File: src/rtl/commit_port_arbiter.sv
// Arbitrates six execute-stage result producers onto the two registered commit lanes.
// Define COMMIT_ARB_STARVE_GUARD_EN to add per-requester wait counters that can override mul_div priority.
module commit_port_arbiter #(
   parameter int PAYLOAD_W    = 160,
   parameter int STARVE_LIMIT = 8
) (
   input  logic                 clk,
   input  logic                 reset,
   input  logic                 flush_i,
   input  logic                 alu1_valid_i,
   output logic                 alu1_ready_o,
   input  logic [PAYLOAD_W-1:0] alu1_bus_i,
   input  logic                 bru_valid_i,
   output logic                 bru_ready_o,
   input  logic [PAYLOAD_W-1:0] bru_bus_i,
   input  logic                 alu2_valid_i,
   output logic                 alu2_ready_o,
   input  logic [PAYLOAD_W-1:0] alu2_bus_i,
   input  logic                 agu_valid_i,
   output logic                 agu_ready_o,
   input  logic [PAYLOAD_W-1:0] agu_bus_i,
   input  logic                 sp_valid_i,
   output logic                 sp_ready_o,
   input  logic [PAYLOAD_W-1:0] sp_bus_i,
   input  logic                 mul_div_valid_i,
   output logic                 mul_div_ready_o,
   input  logic [PAYLOAD_W-1:0] mul_div_bus1_i,
   input  logic [PAYLOAD_W-1:0] mul_div_bus2_i,
   input  logic                 commit_ready_i,
   output logic [PAYLOAD_W-1:0] commit_bus1_o,
   output logic [PAYLOAD_W-1:0] commit_bus2_o,
   output logic                 commit_valid1_o,
   output logic                 commit_valid2_o
);

   localparam int NREQ = 5;
   localparam int ALU1 = 0;
   localparam int BRU  = 1;
   localparam int AGU  = 2;
   localparam int ALU2 = 3;
   localparam int SP   = 4;

   if (STARVE_LIMIT < 1 || STARVE_LIMIT > 15) begin : gBadStarveLimit
      $error("commit_port_arbiter: STARVE_LIMIT must be in 1..15");
   end

   logic                 valid1_q, valid2_q;
   logic [PAYLOAD_W-1:0] bus1_q, bus2_q;
   logic [PAYLOAD_W-1:0] bus1_d, bus2_d;
   logic                 lane1Ptr_q, lane1Ptr_d;
   logic [1:0]           lane2Ptr_q, lane2Ptr_d;
   logic [NREQ-1:0]      reqValid;
   logic [NREQ-1:0]      laneGrant;
   logic [3:0]           lane2Req;
   logic                 take, grantEn, laneEn, mdGrant, starveHit;

   assign reqValid = {sp_valid_i, alu2_valid_i, agu_valid_i, bru_valid_i, alu1_valid_i};
   // Lane-2 requesters in pointer order (0=agu, 1=alu2, 2=sp); slot 3 never requests.
   assign lane2Req = {1'b0, sp_valid_i, alu2_valid_i, agu_valid_i};

   assign take    = !(valid1_q || valid2_q) || commit_ready_i;
   assign grantEn = take && !flush_i && !reset;
   assign mdGrant = grantEn && mul_div_valid_i && !starveHit;
   assign laneEn  = grantEn && !mdGrant;

   function automatic logic [1:0] wrapInc(input logic [1:0] p);
      return (p == 2'd2) ? 2'd0 : p + 2'd1;
   endfunction

   always_comb begin
      logic [1:0] cand;
      logic       found;
      laneGrant  = '0;
      lane1Ptr_d = lane1Ptr_q;
      lane2Ptr_d = lane2Ptr_q;
      cand       = lane2Ptr_q;
      found      = 1'b0;
      if (laneEn) begin
         if (alu1_valid_i && (!lane1Ptr_q || !bru_valid_i)) begin
            laneGrant[ALU1] = 1'b1;
            lane1Ptr_d      = 1'b1;
         end else if (bru_valid_i) begin
            laneGrant[BRU] = 1'b1;
            lane1Ptr_d     = 1'b0;
         end
         // First requester found walking forward from the pointer wins lane 2.
         for (int k = 0; k < 3; k++) begin
            if (!found && lane2Req[cand]) begin
               found      = 1'b1;
               lane2Ptr_d = wrapInc(cand);
               unique case (cand)
                  2'd0:    laneGrant[AGU]  = 1'b1;
                  2'd1:    laneGrant[ALU2] = 1'b1;
                  default: laneGrant[SP]   = 1'b1;
               endcase
            end
            cand = wrapInc(cand);
         end
      end
   end

   always_comb begin
      bus1_d = '0;
      bus2_d = '0;
      if (mdGrant) begin
         bus1_d = mul_div_bus1_i;
         bus2_d = mul_div_bus2_i;
      end else begin
         if (laneGrant[ALU1])      bus1_d = alu1_bus_i;
         else if (laneGrant[BRU])  bus1_d = bru_bus_i;
         if (laneGrant[AGU])       bus2_d = agu_bus_i;
         else if (laneGrant[ALU2]) bus2_d = alu2_bus_i;
         else if (laneGrant[SP])   bus2_d = sp_bus_i;
      end
   end

`ifdef COMMIT_ARB_STARVE_GUARD_EN
   logic [3:0]      waitCnt_q [NREQ];
   logic [NREQ-1:0] starving;

   always_comb begin
      starving = '0;
      for (int i = 0; i < NREQ; i++) begin
         starving[i] = reqValid[i] && (waitCnt_q[i] >= 4'(STARVE_LIMIT));
      end
   end
   assign starveHit = |starving;

   // Counts consecutive cycles a requester has waited; saturates rather than wrapping.
   always_ff @(posedge clk) begin
      for (int i = 0; i < NREQ; i++) begin
         if (reset || flush_i || !reqValid[i] || laneGrant[i]) begin
            waitCnt_q[i] <= 4'd0;
         end else if (waitCnt_q[i] != 4'd15) begin
            waitCnt_q[i] <= waitCnt_q[i] + 4'd1;
         end
      end
   end
`else
   assign starveHit = 1'b0;
`endif

   // Output stage reloads only when commit can take it; pointers follow lane grants only.
   always_ff @(posedge clk) begin
      if (reset || flush_i) begin
         valid1_q   <= 1'b0;
         valid2_q   <= 1'b0;
         bus1_q     <= '0;
         bus2_q     <= '0;
         lane1Ptr_q <= 1'b0;
         lane2Ptr_q <= 2'd0;
      end else begin
         lane1Ptr_q <= lane1Ptr_d;
         lane2Ptr_q <= lane2Ptr_d;
         if (take) begin
            valid1_q <= mdGrant || laneGrant[ALU1] || laneGrant[BRU];
            valid2_q <= mdGrant || laneGrant[AGU] || laneGrant[ALU2] || laneGrant[SP];
            bus1_q   <= bus1_d;
            bus2_q   <= bus2_d;
         end
      end
   end

   assign alu1_ready_o    = laneGrant[ALU1];
   assign bru_ready_o     = laneGrant[BRU];
   assign agu_ready_o     = laneGrant[AGU];
   assign alu2_ready_o    = laneGrant[ALU2];
   assign sp_ready_o      = laneGrant[SP];
   assign mul_div_ready_o = mdGrant;
   assign commit_valid1_o = valid1_q;
   assign commit_valid2_o = valid2_q;
   assign commit_bus1_o   = bus1_q;
   assign commit_bus2_o   = bus2_q;

endmodule

File: config.mk
export PLATFORM = asap7
export DESIGN_NAME = commit_port_arbiter
export DESIGN_NICKNAME = d
export VERILOG_FILES = /design/src/rtl/commit_port_arbiter.sv
export SDC_FILE = /design/constraint.sdc
export NUM_CORES = 1
export LEC_CHECK = 0
export BUFFER_PORTS_ARGS = -buffer_cell BUFx2_ASAP7_75t_R
export CORE_AREA = 1 1 48.4 48.6
export CORNER = BC
export CTS_CLUSTER_DIAMETER = 20
export DETAILED_ROUTE_END_ITERATION = 8
export DIE_AREA = 0 0 49.4 49.6
export PLACE_DENSITY_LB_ADDON = 0.12
export SKIP_LAST_GASP = 1
export SYNTH_ARGS = -nofsm -noshare
export SYNTH_HDL_FRONTEND = slang
export SYNTH_SLANG_ARGS = --single-unit
File: constraint.sdc
# times in ps, capacitances in fF
create_clock -name clk -period 590 [get_ports clk]
set_input_delay 29.5 -clock clk [delete_from_list [all_inputs] [get_ports clk]]
set_output_delay 29.5 -clock clk [all_outputs]
set_load 2 [all_outputs]
; ---- After elaboration in Yosys (flattened, before gate mapping)
; Cells that the tools add are included.
[totals]
register_bits = 325
in_bits = 1130
out_inout_bits = 328
[op_classes]
n_addsub = 3
magnitude_cmp = 3
eq_ne = 6
muxes = 41
n_reduce_logical = 34
[ops]
columns = op, n
row1 = 160-bit two-way mux, 7
row2 = 1-bit two-way mux, 21
row3 = 2-bit two-way mux, 6
row4 = 1-bit logical OR, 9
row5 = "2-bit by 3-bit less-than comparator with 1-bit output, second input constant", 3
row6 = 3-bit two-way mux, 3
row7 = 1-bit zero test, 8
row8 = 1-bit logical AND, 7
row9 = "2-bit by 1-bit adder with 2-bit output, second input constant", 3
row10 = 1-bit binary-select mux with 2-bit select, 3
row11 = "2-bit by 1-bit equality test with 1-bit output, second input constant", 3
row12 = "2-bit equality test, second input constant", 3
row13 = 2-bit zero test, 3
row14 = 2-bit OR reduction, 3
row15 = 5-bit two-way mux, 1
row16 = 2-bit AND reduction, 2
row17 = 3-bit nonzero test, 1
row18 = 2-bit nonzero test, 1

; ---- Logic depth before layout (Yosys ltp)
; Gate-level depths: netlist (run 1).
[depth]
word_depth = 21
ltp_mapped = 10
ltp_nobuf = 5

; ---- Least setup slack after synthesis (run 1)
; No wires, ideal clock.
[synth_timing]
path_type = register to register
from = reg valid1_q, in the netlist commit_valid1_o
to = reg bus1_q[0], in the netlist commit_bus1_o[0]
setup_time_ps = 15.1
arrival_time_ps = 217.1
t_required_ps = 574.9
slack_ps = 357.9
stages_incl_launch_ff = 11
cell_sequence = DFFHQNx1 AO21x1 BUFx3 AND3x1 BUFx3 AND3x1 BUFx3 BUFx6f BUFx3 AO222x2 OA21x2
[synth_via]
elab_chain_cells = 12
[synth_rtl]
columns = item, line
row1 = from (decl), 47  ; logic valid1_q, valid2_q;
row2 = from (signal assigned), 156  ; valid1_q <= mdGrant || laneGrant[ALU1] || laneGrant[BRU];
row3 = 1-bit logical OR (*), 61  ; assign take = !(valid1_q || valid2_q) || commit_ready_i;
row4 = 1-bit zero test (*), 61
row5 = 1-bit logical OR (*), 61
row6 = 1-bit logical AND (2 in series), 62  ; assign grantEn = take && !flush_i && !reset;
row7 = 1-bit logical AND, 63  ; assign mdGrant = grantEn && mul_div_valid_i && !starveHit;
row8 = 1-bit zero test, 64  ; assign laneEn = grantEn && !mdGrant;
row9 = 1-bit logical AND, 64
row10 = 5-bit two-way mux, 78  ; if (laneEn) begin
row11 = 160-bit two-way mux, 110  ; else if (laneGrant[BRU]) bus1_d = bru_bus_i;
row12 = 160-bit two-way mux, 109  ; if (laneGrant[ALU1]) bus1_d = alu1_bus_i;
row13 = 160-bit two-way mux, 105  ; if (mdGrant) begin
row14 = to (signal assigned), 158  ; bus1_q <= bus1_d;
row15 = to (decl), 48  ; logic [PAYLOAD_W-1:0] bus1_q, bus2_q;
; Every way passes the cells marked *; elsewhere a longest branch is shown, timed or not.
; A chain may end at the register's enable or synchronous reset.

; ---- Worst setup path in the final report (run 1)
[layout_timing]
from = reg valid2_q, in the netlist commit_valid2_o
to = reg bus1_q[71], in the netlist commit_bus1_o[71]
[layout_via]
elab_chain_cells = 12
[layout_rtl]
columns = item, line
row1 = from (decl), 47
row2 = from (signal assigned), 157  ; valid2_q <= mdGrant || laneGrant[AGU] || laneGrant[ALU2] || laneGrant[SP];
row3 = 1-bit logical OR (*), 61
row4 = 1-bit zero test (*), 61
row5 = 1-bit logical OR (*), 61
row6 = 1-bit logical AND (2 in series), 62
row7 = 1-bit logical AND, 63
row8 = 1-bit zero test, 64
row9 = 1-bit logical AND, 64
row10 = 5-bit two-way mux, 78
row11 = 160-bit two-way mux, 110
row12 = 160-bit two-way mux, 109
row13 = 160-bit two-way mux, 105
; Marks and branches as above.

==> results of run 1 <==
==> path summary, 6_finish.rpt <==
check                                              startpoint                              to  slack, ps  cells past startpoint
worst max-delay path             commit_valid2_o$_SDFFE_PP0P_  commit_bus1_o[71]$_SDFFE_PP0P_        137                      7
worst min-delay path                            agu_bus_i[12]  commit_bus2_o[12]$_SDFFE_PP0P_          7                      5
worst max register to register   commit_valid2_o$_SDFFE_PP0P_  commit_bus1_o[71]$_SDFFE_PP0P_        137                      7
worst min register to register  commit_bus1_o[6]$_SDFFE_PP0P_   commit_bus1_o[6]$_SDFFE_PP0P_         57                      3
==> routing by layer <==
layer  vias to the layer above  GRT usage, %
M1                       14300             -
M2                       21300          20.3
M3                        2890          16.8
M4                         951          7.10
M5                           8          6.05
M6                           0             0
M7                           -             0
==> worst max-delay path, cell delays in order (launching register included) <==
cell and delay [ps]:
DFFHQNx1 47, AO21x2 45, BUFx6f 30, BUFx6f 49, BUFx16f 31, OA21x2 43, OA21x2 14, BUFx2 13
==> final cells by class <==
cell class,count,share of cell area [%]
clock buffers,34,2.47
clock inverters,8,0.194
inverters,328,2.77
multi-input cells,1482,31.8
flip-flops and latches,325,18.2
well taps,441,2.47
repair buffers,2952,42.0
==> through the flow <==
step | power, µW | utilization [%] | hold WS, ps
2_1_floorplan | 1340 | - | 37.2
3_3_place_gp | 1650 | 17.7 | 48.8
3_5_place_dp | 1650 | 17.8 | 48.9
4_1_cts | 2840 | 21.1 | -48.4
5_1_grt | 3000 | 23.1 | -0.217
6_report | 2920 | 23.1 | 7.39
==> kinds of logic after synthesis <==
group | synth area share (%)
buffers and inverters | 11.9
AND/OR/NAND/NOR | 11.1
flip-flops | 32.1
AO/OA/AOI/OAI | 44.9
==> cells in the mapped netlist <==
cell type | instances | area share (%)
OA21x2 | 643 | 22
INVx1 | 327 | 4.9
DFFHQNx1 | 325 | 32
BUFx2 | 246 | 6.1
AO21x1 | 165 | 4.9
AND2x2 | 163 | 4.8
AND4x1 | 161 | 5.6
AO221x1 | 160 | 7.9
AO222x2 | 160 | 9.5
BUFx3 | 12 | 0.36
BUFx6f | 8 | 0.40
AND3x1 | 7 | 0.21
AOI21x1 | 4 | 0.16
NAND2x1 | 4 | 0.12
NOR2x1 | 3 | 0.089
OA211x2 | 3 | 0.12
BUFx12f | 2 | 0.18
OR2x2 | 2 | 0.059
OR3x1 | 2 | 0.059
OR4x1 | 2 | 0.069
AND3x2 | 1 | 0.035
INVx2 | 1 | 0.020
OAI21x1 | 1 | 0.040
OR5x1 | 1 | 0.040
==> flip-flops by register name, indices dropped and copies added, names as in the netlist <==
signal and count:
commit_bus1_o 160, commit_bus2_o 160, lane2Ptr_q 2, commit_valid1_o 1, commit_valid2_o 1, lane1Ptr_q 1
==> power groups by stage <==
stage          Sequential, µW  Combinational [µW]  Clock (µW)
2_1_floorplan             939                 400           0
3_3_place_gp              940                 712           0
3_5_place_dp              939                 711           0
4_1_cts                   913                 846        1080
5_1_grt                   913                 987        1100
6_report                  913                 946        1060
==> timing repair <==
item,CTS,global route
endpoints found under the setup margin,0,0
hold endpoints to repair,325,239
hold buffers,828,608
==> impl_metrics.json, run 1 <==
{
  "postCtsSetupRepairBufs": 0,
  "grt_pass1_wl_um": 27800,
  "clk_pin_slew_ps": 15,
  "layout_commonest_cell": "BUFx2",
  "dr.pass1.iters": 4,
  "finClkSkew_ps": 20.5,
  "cp_max_fo": 70,
  "via_per_inst": 7.09,
  "worst_hold_path_type": "in2reg",
  "setup_viol": 0,
  "cts_buffers": 23,
  "antenna_cells": 0,
  "status": "complete, no violations",
  "total_leakage_power_uw": 0.338,
  "routed_wl_um": 22000,
  "ant_nets": 0,
  "die_y_um": 49.6,
  "power_frac_comb_pct": 32.4,
  "m4_length_um": 3160,
  "synth_seq_area_share_pct": 32.1,
  "cts_buffer_depth": 3,
  "wl_per_cell_um": 3.94,
  "fin_crit_ps": 453,
  "cp-start-kind": "flip-flop",
  "power_density_nw_per_um2": 5620,
  "ys_warn_count": 1,
  "grt_start_max_net_pins": 109,
  "io_buffers": 1457,
  "layout.nets": 6242,
  "mostFrequentLayoutCells": "BUFx2 (2892), OA21x2 (643), INVx1 (327)",
  "final_cells": 5570,
  "placed_cell_area_um2": 400,
  "overflow": 0,
  "initial_core_util_pct": 13.1,
  "finalWorstSetupSlack_ps": 137,
  "postLayoutCellArea_um2": 520,
  "syn_nets": 3533,
  "swShare_pct": 27.1,
  "max-slew-margin-rel_pct": 11.3,
  "syn_avg_cell_area_um2": 0.123,
  "dieArea_um2": 2450,
  "drt_iter0_markers": 807,
  "pwr-share-clk_pct": 36.3,
  "grt_use_total_pct": 10.0,
  "gp_congestion": 0.597,
  "crit_required_ps": 651,
  "drive_gt1_share_pct": 77.4,
  "core_area_um2": 2250,
  "wl_m3_um": 8830,
  "timing_worst_setup_path_type": "reg2reg",
  "multi_input_area_um2": 165,
  "period_share_pct": 76.7,
  "ys_types": 24,
  "dp_hpwl_um": 17300,
  "drc": 0,
  "dpl.cell_count": 4088,
  "power.internal_uw": 2130,
  "arrival_ps": 514,
  "hold_viol": 0,
  "irDropWorstVdd_mv": 2.73,
  "synthCells": 2403,
  "rsz0062_at_grt": "false",
  "cts_tree": "built",
  "place_ws_ps": 213,
  "p_seq_share_pct": 31.3,
  "clk_latency_ps": 83,
  "power_switching_uw": 791,
  "cts_num_sinks": 325,
  "area.growth.synth_to_final_pct": 76.3,
  "cp-end-kind": "flip-flop",
  "wl_m2_um": 7970,
  "tightest_slew_ps": 284,
  "timing.fmax_ghz": 2.21,
  "grt_pass1_vias": 33300,
  "fill_cells": 10900,
  "ys_ff_latch": 325,
  "tns_ps": 0,
  "die-width_um": 49.4,
  "clockRootBuffer": "BUFx16f",
  "synth_area_um2": 295,
  "cts_resized": 0,
  "cts_max_level": 1,
  "num_rows": 176,
  "drv_slew": 0,
  "cap_violations": 0,
  "seq_area_um2": 94.8,
  "pin_count": 1458,
  "vias": 39500
}
Power figures use the tool's default switching activity.
==> run 2, diff against run 1 <==
- clock period: 590 -> 475 ps (I/O delays scaled with it)
==> impl_metrics.json, run 2 (synthesis gave the netlist of run 1 again) <==
{
  "num_rows": 176,
  "crit_required_ps": 451,
  "fin_crit_ps": 406,
  "period_share_pct": 85.4,
  "cts_max_level": 1,
  "grt_pass1_vias": 33200,
  "overflow": 0,
  "timing_worst_setup_path_type": "reg2out",
  "tightest_slew_ps": 244,
  "layout.nets": 6476,
  "grt_start_max_net_pins": 99,
  "initial_core_util_pct": 13.1,
  "dr.pass1.iters": 4,
  "cts_buffer_depth": 3,
  "wl_per_cell_um": 3.87,
  "cap_violations": 0,
  "drive_gt1_share_pct": 78.4,
  "cts_tree": "built",
  "drt_iter0_markers": 748,
  "power_density_nw_per_um2": 6890,
  "timing.fmax_ghz": 2.46,
  "cp-start-kind": "flip-flop",
  "die-width_um": 49.4,
  "fill_cells": 11100,
  "vias": 40600,
  "area.growth.synth_to_final_pct": 82.3,
  "dieArea_um2": 2450,
  "cp_max_fo": 31,
  "io_buffers": 1457,
  "arrival_ps": 382,
  "drc": 0,
  "pin_count": 1458,
  "clk_pin_slew_ps": 14,
  "clockRootBuffer": "BUFx16f",
  "total_leakage_power_uw": 0.351,
  "utilization_pct": 23.9,
  "cts_buffers": 24,
  "gp_congestion": 0.597,
  "finClkSkew_ps": 20.2,
  "core_area_um2": 2250,
  "status": "complete, no violations",
  "antenna_cells": 0,
  "drv_slew": 0,
  "max-slew-margin-rel_pct": 23.7,
  "setup_viol": 0,
  "via_per_inst": 7.00,
  "dp_hpwl_um": 17600,
  "die_y_um": 49.6,
  "clk_latency_ps": 84,
  "cts_num_sinks": 325,
  "tns_ps": 0,
  "routed_wl_um": 22500,
  "mostFrequentLayoutCells": "BUFx2 (3115), OA21x2 (643), INVx1 (327)",
  "postCtsSetupRepairBufs": 0,
  "grt_use_total_pct": 10.2,
  "ant_nets": 0,
  "total_power_uw": 3700,
  "hold_viol": 0,
  "layout_commonest_cell": "BUFx2",
  "cts_resized": 0,
  "rsz0062_at_grt": "false",
  "worst_hold_path_type": "in2reg",
  "cp-end-kind": "output port",
  "grt_pass1_wl_um": 28300,
  "irDropWorstVdd_mv": 5.58
}
-- run 2: final cells by class --
class | count | area, µm² | area share [%]
Clock inverter | 5 | 0.671 | 0.125
Tap cell | 441 | 12.9 | 2.39
Inverter | 328 | 14.4 | 2.68
Multi-Input combinational cell | 1482 | 165 | 30.8
Timing Repair Buffer | 3185 | 236 | 43.9
Clock buffer | 38 | 13.5 | 2.51
Sequential cell | 325 | 94.8 | 17.6
-- run 2: repair_timing --
action                                 CTS  global route
hold buffers                           830           824
setup endpoints to repair                0             0
endpoints found under the hold margin  325           271
-- run 2: worst paths after layout --
| path | start | depth (start not counted) | to | slack, ps |
|---|---|---|---|---|
| min | agu_bus_i[136] | 5 | commit_bus2_o[136]$_SDFFE_PP0P_ | 4 |
| max reg2reg | commit_valid1_o$_SDFFE_PP0P_ | 10 | commit_bus2_o[48]$_SDFFE_PP0P_ | 90 |
| min reg2reg | commit_bus1_o[41]$_SDFFE_PP0P_ | 4 | commit_bus1_o[41]$_SDFFE_PP0P_ | 69 |
| max | commit_valid1_o$_SDFFE_PP0P_ | 5 | alu2_ready_o | 69 |
-- run 2: metal layers --
metal	wire length, µm	GRT usage [%]	up-vias
M1	-	-	14800
M2	8420	21.5	21900
M3	9060	16.9	2911
M4	3020	6.56	966
M5	1970	6.24	16
M6	6	0.0251	6
M7	2	0	-
-- run 2: per-stage QoR --
stage,instances,setup WS [ps],area (µm²),hold WS [ps]
floorplan,2403,243,295,31.5
global placement,4101,141,401,43.0
detailed placement,4102,138,401,43.0
CTS,4975,26.4,476,-53.0
global route,5804,43.3,537,0.0114
finish,5804,69.3,537,3.61
-- run 2: worst max-delay path, cell delays in order, from the launching register on --
cell,delay (ps)
DFFHQNx1,48
AO21x2,45
AND3x1,48
AND4x2,73
BUFx3,36
BUFx2,23
-- run 2: power breakdown --
part           internal, µW  leakage (µW)  switching (µW)
registers              1120        0.0530            17.8
logic                   733         0.283             490
clock network           860        0.0142             485
